--- src/rtl/pipe_perf_monitor.sv ---
// Cycle and pipeline-event counters with a programmable cycle limit, plus a
// snapshot engine that streams frozen copies of every counter over valid/ready.
module pipe_perf_monitor #(
    parameter int NUM_EVT  = 4,
    parameter int CNT_W    = 32,
    parameter int SATURATE = 0,
    parameter int IDX_W    = $clog2(NUM_EVT + 1)
) (
    input  logic               clk_i,
    input  logic               rst_i,
    input  logic               start_i,
    input  logic               clear_i,
    input  logic [NUM_EVT-1:0] evt_i,
    input  logic [CNT_W-1:0]   limit_i,
    output logic               done_o,
    output logic [NUM_EVT:0]   ovf_o,
    input  logic               snap_req_i,
    output logic               snap_busy_o,
    output logic               rd_valid_o,
    input  logic               rd_ready_i,
    output logic [IDX_W-1:0]   rd_idx_o,
    output logic [CNT_W-1:0]   rd_data_o,
    output logic               rd_last_o
);

    localparam logic [CNT_W-1:0] ONES     = '1;
    localparam logic [CNT_W-1:0] ONE      = CNT_W'(1);
    localparam logic [IDX_W-1:0] LAST_IDX = IDX_W'(NUM_EVT);

    typedef enum logic {
        S_IDLE,
        S_SEND
    } state_t;

    // Slot 0 is the cycle counter, slot k is event k-1; same layout as ovf_o.
    logic [CNT_W-1:0] cnt_q    [NUM_EVT+1];
    logic [CNT_W-1:0] cnt_d    [NUM_EVT+1];
    logic [CNT_W-1:0] shadow_q [NUM_EVT+1];
    logic [NUM_EVT:0] ovf_q;
    logic [NUM_EVT:0] ovf_d;
    logic [NUM_EVT:0] inc;
    logic [IDX_W-1:0] idx_q;
    state_t           state_q;
    logic             done;
    logic             active;

    assign done   = (limit_i != '0) && (cnt_q[0] >= limit_i);
    assign active = start_i && !done;
    assign inc    = {evt_i, 1'b1} & {(NUM_EVT + 1){active}};

    always_comb begin
        ovf_d = ovf_q;
        for (int k = 0; k <= NUM_EVT; k++) begin
            cnt_d[k] = cnt_q[k];
            if (clear_i) begin
                cnt_d[k] = '0;
            end else if (inc[k]) begin
                if (cnt_q[k] == ONES) begin
                    ovf_d[k] = 1'b1;
                    cnt_d[k] = (SATURATE != 0) ? ONES : '0;
                end else begin
                    cnt_d[k] = cnt_q[k] + ONE;
                end
            end
        end
        if (clear_i) begin
            ovf_d = '0;
        end
    end

    always_ff @(posedge clk_i or negedge rst_i) begin
        if (!rst_i) begin
            for (int k = 0; k <= NUM_EVT; k++) begin
                cnt_q[k] <= '0;
            end
            ovf_q <= '0;
        end else begin
            for (int k = 0; k <= NUM_EVT; k++) begin
                cnt_q[k] <= cnt_d[k];
            end
            ovf_q <= ovf_d;
        end
    end

    // Readout handshake: a beat transfers on a rising edge where rd_valid_o and
    // rd_ready_i are both high; while valid is high and ready low, idx/data/last
    // are held, and valid never drops without a transfer except on reset.
    always_ff @(posedge clk_i or negedge rst_i) begin
        if (!rst_i) begin
            state_q <= S_IDLE;
            idx_q   <= '0;
            for (int k = 0; k <= NUM_EVT; k++) begin
                shadow_q[k] <= '0;
            end
        end else begin
            case (state_q)
                S_IDLE: begin
                    if (snap_req_i) begin
                        for (int k = 0; k <= NUM_EVT; k++) begin
                            shadow_q[k] <= cnt_q[k];
                        end
                        idx_q   <= '0;
                        state_q <= S_SEND;
                    end
                end
                S_SEND: begin
                    if (rd_ready_i) begin
                        if (idx_q == LAST_IDX) begin
                            idx_q   <= '0;
                            state_q <= S_IDLE;
                        end else begin
                            idx_q <= idx_q + IDX_W'(1);
                        end
                    end
                end
                default: state_q <= S_IDLE;
            endcase
        end
    end

    assign done_o      = done;
    assign ovf_o       = ovf_q;
    assign snap_busy_o = (state_q == S_SEND);
    assign rd_valid_o  = (state_q == S_SEND);
    assign rd_idx_o    = idx_q;
    assign rd_data_o   = shadow_q[idx_q];
    assign rd_last_o   = rd_valid_o && (idx_q == LAST_IDX);

endmodule

--- config.mk ---
export PLATFORM = asap7
export DESIGN_NAME = pipe_perf_monitor
export DESIGN_NICKNAME = d
export VERILOG_FILES = /design/src/rtl/pipe_perf_monitor.sv
export SDC_FILE = /design/constraint.sdc
export NUM_CORES = 1
export LEC_CHECK = 0
export BUFFER_PORTS_ARGS = -buffer_cell BUFx2_ASAP7_75t_R
export CELL_PAD_IN_SITES_DETAIL_PLACEMENT = 2
export CELL_PAD_IN_SITES_GLOBAL_PLACEMENT = 2
export CORE_ASPECT_RATIO = 0.9
export CORE_MARGIN = 3
export CORE_UTILIZATION = 44
export CORNER = BC
export CTS_BUF_LIST = BUFx8_ASAP7_75t_R
export CTS_CLUSTER_SIZE = 30
export DETAILED_ROUTE_END_ITERATION = 10
export GPL_ROUTABILITY_DRIVEN = 0
export GPL_TIMING_DRIVEN = 1
export PLACE_DENSITY_LB_ADDON = 0.1
export RECOVER_POWER = 100
export SLEW_MARGIN = 20
export SYNTH_ARGS = -nofsm -noshare
export SYNTH_HDL_FRONTEND = slang
export SYNTH_SLANG_ARGS = --single-unit
--- constraint.sdc ---
# times in ps, capacitances in fF
create_clock -name clk_i -period 420 [get_ports clk_i]
set_input_delay 63 -clock clk_i [delete_from_list [all_inputs] [get_ports clk_i]]
set_output_delay 63 -clock clk_i [all_outputs]
set_load 0.5 [all_outputs]
==> results of run 1 <==
## registers in the layout (all words and copies together) (netlist names)
| signal | count |
|---|---|
| rd_idx_o | 3 |
| ovf_o | 5 |
| rd_valid_o | 1 |
| cnt_q | 160 |
| shadow_q | 160 |
## cell type report
class / count / area, um^2
Tap cell: 216 / 6.30
Clock buffer: 47 / 8.22
Inverter: 170 / 7.45
Tie cell: 329 / 14.4
Fill cell: 3926 / 305
Clock inverter: 20 / 0.948
Timing Repair Buffer: 131 / 10.1
Sequential cell: 329 / 125
Multi-Input combinational cell: 1238 / 128
## routing by layer
layer	vias to the layer above	GRT usage, %
M4	145	1.94
M2	11900	21.9
M6	0	0
M5	0	1.66
M1	6950	-
M7	-	0
M3	977	19.0
## what timing repair did
item	in CTS	in global routing
endpoints found under the setup margin	0	0
hold buffers	0	2
endpoints found under the hold margin	0	7
## how the worst max path moves through the flow
stage                     start       endpoint  slack (ps)  cells after the start
floorplan             cnt_q[32]       ovf_o[3]         108                      9
global placement    limit_i[24]      cnt_q[95]          53                     10
detailed placement  limit_i[24]      cnt_q[95]          47                     10
CTS                 rd_idx_o[2]   rd_data_o[0]          30                      4
global route        rd_idx_o[0]  rd_data_o[25]          13                      6
finish               cnt_q[159]      cnt_q[95]          24                      9
## placed cells by master, fill, tap and decap left out, drive strengths merged, types with 3 or more instances in the layout
| cell type | instances |
|---|---|
| OA211 | 79 |
| AOI211 | 11 |
| OR4 | 52 |
| AO21 | 85 |
| OR5 | 35 |
| AND3 | 171 |
| MAJ | 7 |
| AND2 | 70 |
| OA21 | 119 |
| INV | 190 |
| XNOR2 | 42 |
| NOR3 | 13 |
| OR2 | 72 |
| AOI21 | 123 |
| OR3 | 77 |
| OAI21 | 60 |
| AND4 | 8 |
| AO221 | 3 |
| NOR2 | 41 |
| AOI221 | 3 |
| AO32 | 34 |
| AO211 | 3 |
| TIEHI | 329 |
| OA22 | 9 |
| BUF | 178 |
| NAND2 | 118 |
| DFFASRHQN | 329 |
## logic make-up after synthesis
| kind of cell | share of synthesized area (%) |
|---|---|
| fa+ha+maj | 0.341 |
| flops | 46.3 |
| simple gates | 22.4 |
| compound gates | 22.1 |
| buf+inv | 6.38 |
| xor+xnor | 2.50 |
| other cells | 0.0162 |
## where the power goes
group,switching [mW],internal [mW]
logic,0.874,0.911
clock network,0.439,0.515
registers,0.258,1.41
total,1.57,2.83
## through the flow
| stage | instance area [um^2] | instances | power [mW] | hold WS [ps] | util, % |
|---|---|---|---|---|---|
| floorplan | 284 | 2197 | 3.01 | 36.9 | - |
| global placement | 291 | 2409 | 3.45 | 37.8 | 48.2 |
| detailed placement | 291 | 2409 | 3.48 | 38.6 | 48.2 |
| CTS | 300 | 2476 | 4.44 | 18.6 | 49.7 |
| global route | 300 | 2480 | 4.57 | 15.7 | 49.6 |
| finish | 300 | 2480 | 4.40 | 19.1 | 49.6 |
## tightest hold or removal path, cell delays in order
cell and delay [ps]:
BUFx2 10, BUFx2 12, BUFx2 20
==> impl_metrics.tcl, run 1 <==
set metrics [dict create \
    drtIter0Drc 390 \
    synthFlopType "DFFASRHQNx1" \
    layout_min_cycle_time_ps 396 \
    reg2reg_from "cnt_q[159]" \
    cp_num_buf_inv 1 \
    die_h_um 29.5 \
    relSlewSlack_pct 16.2 \
    netlist.top_cell.by_area "DFFASRHQNx1" \
    path_clk_slew_ps 13 \
    leakagePower_nw 142 \
    hold_viol 0 \
    clk_latency_ps 66 \
    critPathTopFamily "simple AND/OR/NAND/NOR gates" \
    slowest_delay_ps 64 \
    wl_m4_um 621 \
    fp.dieW_um 32.1 \
    reg2reg_slack_ps 24 \
    final_nets 2282 \
    endpoint_kind "flip-flop" \
    root_buffer "BUFx8" \
    first_pass_iters 4 \
    crit_chain "XNOR2x2, OR4x1, OR3x1, AO211x2, AND4x2, OAI21x1, BUFx2, AOI211x1, AO32x1" \
    cts_resized 0 \
    synth_seq_cells 329 \
    worstSetupPathType "reg -> reg" \
    cts_tree "built" \
    floorplan.initialDensity_pct 44.6 \
    required_ps 479 \
    min_path_type "in -> async" \
    fin_ws_ps 24.4 \
    clock_path_buffers 3 \
    slew_violations 0 \
    grt_usage_pct 9.19 \
    route.m3.wl_um 3690 \
    diodes 0 \
    postCtsSetupBuffers 0 \
    reg2reg_to "cnt_q[95]" \
    r2r_cells 9 \
    fmax_mhz 2530 \
    netlist_area_um2 270 \
    netlist_top_cells_area "DFFASRHQNx1 46%, AND3x1 5.5%, AOI21x1 5.3%" \
    highest_layer "M5" \
    place_hpwl_um 5150 \
    antenna_left 0 \
    worst_slew_pin_slew_ps 268 \
    status "completed" \
    synthTopCellsByCount "329 x DFFASRHQNx1, 170 x AND3x1, 170 x INVx1" \
    synth_cell_types 36 \
    port_buffers 85 \
    grt_max_degree 151 \
    syn_inst 1869 \
    clkSinkCount 329 \
    yosysWarnings 1 \
    coreArea_um2 604 \
    grt_pass1_vias 18600 \
    crit_slowest_cell "DFFASRHQNx1" \
    rsz0062_at_grt "false" \
    dieArea_um2 946 \
    row_count 86 \
    wire_per_inst_um 3.01 \
    drc 0 \
    dp_slack_ps 47.1 \
    num_vias 19900 \
    peakVddDrop_uv 3950 \
    cp_max_fo 30 \
    ios 86 \
    worstSetupStartpointType "flip-flop" \
    maxCapViolCount 0 \
    worst_ep_arrival_time_ps 455 \
    h-tree-depth 2 \
    p_per_area_nw_per_um2 14700 \
    numCtsBuffers 41 \
    wl_m2_um 2970 \
    overflow 0 \
    finalSetupTns_ps 0 \
    yosysMostFrequentCell "DFFASRHQNx1" \
    routed_wl_um 7470 \
    skew_ps 4.78 \
    drive_above_1_share_pct 25.8 \
    finalCritPeriodShare_pct 94.2 \
    setup_viol 0 \
    async_reset_ff_share_pct 100 \
    syn_area_per_cell_um2 0.144 \
    areaGrowthSynthToFinish_pct 11.2 \
    vias_per_cell 8.04 \
    synth_top_area_share_pct 46.3 \
    ys_seq_area_share_pct 46.3 \
    grt_pass1_wl_um 11100 \
]
Note: power is estimated with default switching activity, not from simulation.
==> inputs of run 2 (changes only) <==
CELL_PAD_IN_SITES_DETAIL_PLACEMENT = 1   (was 2)
CELL_PAD_IN_SITES_GLOBAL_PLACEMENT = 1   (was 2)
CORE_UTILIZATION = 52   (was 44)
==> run 2 against run 1 <==
  * Non-clock buffer count decreased by 7
  * Combinational power barely moved
  * Sequential power about the same
  * Fmax down 0.21%
  * First-iteration DRC count increased by 42%
  * Critical path depth unchanged
  * Power grew 0.89%
  * Wire length decreased by 6.9%
  * Setup slack worse by 0.82 ps
==> impl_metrics.tcl, run 2 (synthesis results as in run 1) <==
set metrics [dict create \
    status "completed" \
    numCtsBuffers 40 \
    postCtsSetupBuffers 0 \
    placed_area_um2 290 \
    final_cell_area_um2 298 \
    die_h_um 27.6 \
    drtIter0Drc 553 \
    first_pass_iters 4 \
    slew_violations 0 \
    clock_path_buffers 3 \
    maxCapViolCount 0 \
    required_ps 470 \
    wl_m4_um 732 \
    root_buffer "BUFx8" \
    grt_pass1_wl_um 10400 \
    crit_start "cnt_q[152]" \
    relSlewSlack_pct 5.01 \
    finalSetupTns_ps 0 \
    place_hpwl_um 4950 \
    worst_slew_pin_slew_ps 304 \
    worstSetupStartpointType "flip-flop" \
    reg2reg_from "cnt_q[152]" \
    wire_per_inst_um 2.88 \
    layout_min_cycle_time_ps 396 \
    r2r_cells 9 \
    dp_slack_ps 52.2 \
    vias_per_cell 8.28 \
    port_buffers 85 \
    row_count 79 \
    route.m3.wl_um 3400 \
    fmax_mhz 2520 \
    leakagePower_nw 142 \
    overflow 0 \
    clkSinkCount 329 \
    fin_cells 2419 \
    p_per_area_nw_per_um2 14900 \
    placed_cells 2347 \
    whs_ps 28.9 \
    diodes 0 \
    antenna_left 0 \
    final_nets 2274 \
    finalPower_mw 4.44 \
    grt_max_degree 97 \
    grt_pass1_vias 17700 \
    num_vias 20000 \
    areaGrowthSynthToFinish_pct 10.6 \
    skew_ps 4.96 \
    dieArea_um2 828 \
    setup_viol 0 \
    hold_viol 0 \
    worst_ep_arrival_time_ps 446 \
    final_core_util_pct 58.4 \
    reg2reg_to "cnt_q[83]" \
    wl_m2_um 2630 \
    peakVddDrop_uv 4770 \
    endpoint_kind "flip-flop" \
    grt_usage_pct 9.74 \
    floorplan.initialDensity_pct 52.8 \
    drc 0 \
    nFillCells 3586 \
    holdPathStages 3 \
    drive_above_1_share_pct 25.7 \
    critPathCapture "cnt_q[83]" \
    rsz0062_at_grt "false" \
    finalCritPeriodShare_pct 94.4 \
    fin_ws_ps 23.6 \
    final_cell_mix "329 x DFFASRHQNx1, 329 x TIEHIx1, 186 x INVx1" \
    cp_max_fo 22 \
    coreArea_um2 510 \
    ios 86 \
    worstSetupPathType "reg -> reg" \
    path_clk_slew_ps 12 \
    clk_latency_ps 66 \
    h-tree-depth 2 \
    fp.dieW_um 30.0 \
    routed_wl_um 6960 \
    min_path_type "in -> reg" \
    cts_tree "built" \
    reg2reg_slack_ps 24 \
]
[run 2: cell types whose count changed in the layout (fill, tap and decap cells not counted), sizes merged]
| cell | change |
|---|---|
| BUF | -3 |
[run 2: repair_timing]
item,in CTS,in global routing
hold buffers,0,1
resized for setup,0,0
hold endpoints to repair,0,4
[run 2: worst min path at each step]
stage,start,end,slack (ps)
finish,rd_ready_i,rd_idx_o[0],29
global route,rd_ready_i,rd_idx_o[0],26
CTS,rst_i,ovf_o[3],1
detailed placement,shadow_q[112],shadow_q[112],39
global placement,shadow_q[65],shadow_q[65],38
floorplan,shadow_q[121],shadow_q[121],37
[run 2: cell type report]
type | instances | area, um^2 | area share, %
Tap cell | 158 | 4.61 | 1.55
Multi-Input combinational cell | 1238 | 128 | 42.8
Tie cell | 329 | 14.4 | 4.83
Sequential cell | 329 | 125 | 41.9
Inverter | 170 | 7.46 | 2.51
Clock inverter | 20 | 0.933 | 0.313
Timing Repair Buffer | 124 | 9.42 | 3.16
Clock buffer | 51 | 8.92 | 2.99
[run 2: metal layers]
metal	global-route usage [%]	part of all wire, %	vias to the layer above
M7	0	0	-
M6	0	0	0
M5	1.96	2.7	4
M4	1.83	11	170
M3	19.5	49	1303
M2	24.2	38	11600
M1	-	-	6939
[run 2: critical path, cell delays in order (launching register included)]
cell         delay, ps
DFFASRHQNx1         58
XNOR2x2             31
OR5x1               42
OR3x1               35
AO211x2             21
AND4x1              58
OAI21x1             53
BUFx3               33
OR3x1               18
AND3x1              19
[run 2: power breakdown]
group	internal, mW	total, mW	switching, mW	leakage [nW]
logic	0.905	1.75	0.848	98.0
clock network	0.557	0.992	0.436	8.15
registers	1.41	1.70	0.290	36.1
==> inputs of run 3 (changes only) <==
CAP_MARGIN = 0   (was not set)
SLEW_MARGIN = 0   (was 20)
clock period = 410 ps   (was 420 ps; I/O delays follow)
==> run 3 against run 2 <==
  * The run now ends with max-capacitance violations, max-slew violations unresolved
  * Cell count down 0.45%
  * Setup slack worse by 3.7 ps
  * Clock skew down 0.75 ps
  * First-iteration DRC count down 2.2%
  * Critical path type unchanged
==> impl_metrics.tcl, run 3 (synthesis results as in run 1) <==
set metrics [dict create \
    ctsHoldBuffers 0 \
    die_h_um 27.6 \
    final_cell_mix "329 x DFFASRHQNx1, 329 x TIEHIx1, 181 x INVx1" \
    setup_viol 0 \
    endpoint_kind "flip-flop" \
    relSlewSlack_pct -53.4 \
    grt_usage_pct 9.89 \
    clk_latency_ps 65 \
    cp_common_cell "OR3x1" \
    path_clk_slew_ps 12 \
    overflow 0 \
    layout_min_cycle_time_ps 390 \
    worstSetupPathType "reg -> reg" \
    numCtsBuffers 40 \
    worst_slew_pin_slew_ps 491 \
    status "complete, but fails checks" \
    fp.dieW_um 30.0 \
    grt_pass1_vias 17900 \
    floorplan.initialDensity_pct 52.8 \
    first_pass_iters 4 \
    drc 0 \
    fin_cells 2408 \
    root_buffer "BUFx8" \
    grt_max_degree 110 \
    p_per_area_nw_per_um2 15300 \
    port_buffers 85 \
    diodes 0 \
    place_hpwl_um 5010 \
    row_count 79 \
    vias_per_cell 8.30 \
    violations "max-capacitance violations, max-slew violations" \
    final_core_util_pct 58.2 \
    worst_ep_arrival_time_ps 439 \
    coreArea_um2 510 \
    slowest_delay_ps 69 \
    areaGrowthSynthToFinish_pct 10.2 \
    holdPathStages 3 \
    required_ps 459 \
    drtIter0Drc 541 \
    routed_wl_um 6990 \
    rsz0062_at_grt "false" \
    clkSinkCount 329 \
    placed_cells 2342 \
    finalSetupTns_ps 0 \
    num_vias 20000 \
    min_path_type "in -> reg" \
    h-tree-depth 2 \
    fmax_mhz 2560 \
    clock_path_buffers 3 \
    slew_violations 110 \
    cts_resized 0 \
    maxCapViolCount 1 \
    grt_pass1_wl_um 10500 \
    drive_above_1_share_pct 25.6 \
    finalCritPeriodShare_pct 95.2 \
    postCtsSetupBuffers 0 \
    final_nets 2270 \
    antenna_left 0 \
    cp_max_fo 45 \
    skew_ps 4.21 \
    peakVddDrop_uv 3800 \
    r2r_cells 9 \
    cts_tree "built" \
    crit_slowest_cell "BUFx2" \
    hold_viol 0 \
    wire_per_inst_um 2.90 \
    worstSetupStartpointType "flip-flop" \
    leakagePower_nw 141 \
    crit_chain "XNOR2x2, OR5x1, OR3x1, AO211x2, AND4x2, OAI21x1, BUFx2, OR3x1, AND3x1" \
    ios 86 \
    dieArea_um2 828 \
]
## run 3: cell types whose count changed in the layout (fill, tap and decap cells not counted), moves of 2 or more
cell / previous run / this run
INVx2: 3 / 5
INVx1: 186 / 181
BUFx2: 110 / 107
BUFx8: 51 / 48
## run 3: layout make-up
cell class,count,area [um^2]
Sequential cell,329,125
Clock inverter,16,0.758
Multi-Input combinational cell,1238,128
Tap cell,158,4.61
Clock buffer,48,8.40
Tie cell,329,14.4
Inverter,170,7.45
Fill cell,3569,213
Timing Repair Buffer,120,9.05
## run 3: per-layer routing
| layer | global-route usage, % | vias up | wire length [um] |
|---|---|---|---|
| M1 | - | 6924 | - |
| M2 | 24.4 | 11600 | 2610 |
| M3 | 19.3 | 1354 | 3340 |
| M4 | 2.73 | 158 | 835 |
| M5 | 1.92 | 0 | 203 |
| M6 | 0 | 0 | 0 |
| M7 | 0 | - | 0 |
## run 3: worst paths after layout
| check | end | from | slack [ps] |
|---|---|---|---|
| worst max-delay path | cnt_q[38] | cnt_q[152] | 20 |
| worst min-delay path | rd_idx_o[0] | rd_ready_i | 28 |
| worst max register to register | cnt_q[38] | cnt_q[152] | 20 |
| worst min register to register | shadow_q[85] | shadow_q[85] | 39 |
| max in group asynchronous | shadow_q[99] | rst_i | 114 |
| min in group asynchronous | shadow_q[29] | rst_i | 29 |
## run 3: through the flow
stage	power, mW	area (um^2)	hold WS [ps]	setup slack [ps]
after floorplan	3.08	284	36.9	97.7
after global placement	3.54	289	38.1	51.7
after detailed placement	3.56	289	38.4	48.6
after CTS	4.53	298	3.95	24.4
after global routing	4.69	297	24.0	12.6
final	4.54	297	28.3	19.9
## run 3: power breakdown
| part | switching, mW | internal (mW) |
|---|---|---|
| Clock | 0.442 | 0.536 |
| Sequential | 0.287 | 1.44 |
| Combinational | 0.893 | 0.943 |
## run 3: critical path: cells and delay by family, from the launching register on
family	cells	cell delay [ps]
AOI/OAI and AO/OA	2	36
and+or+nand+nor	5	155
DFF	1	58
xor gates and xnor gates	1	31
buffers and inverters	1	69
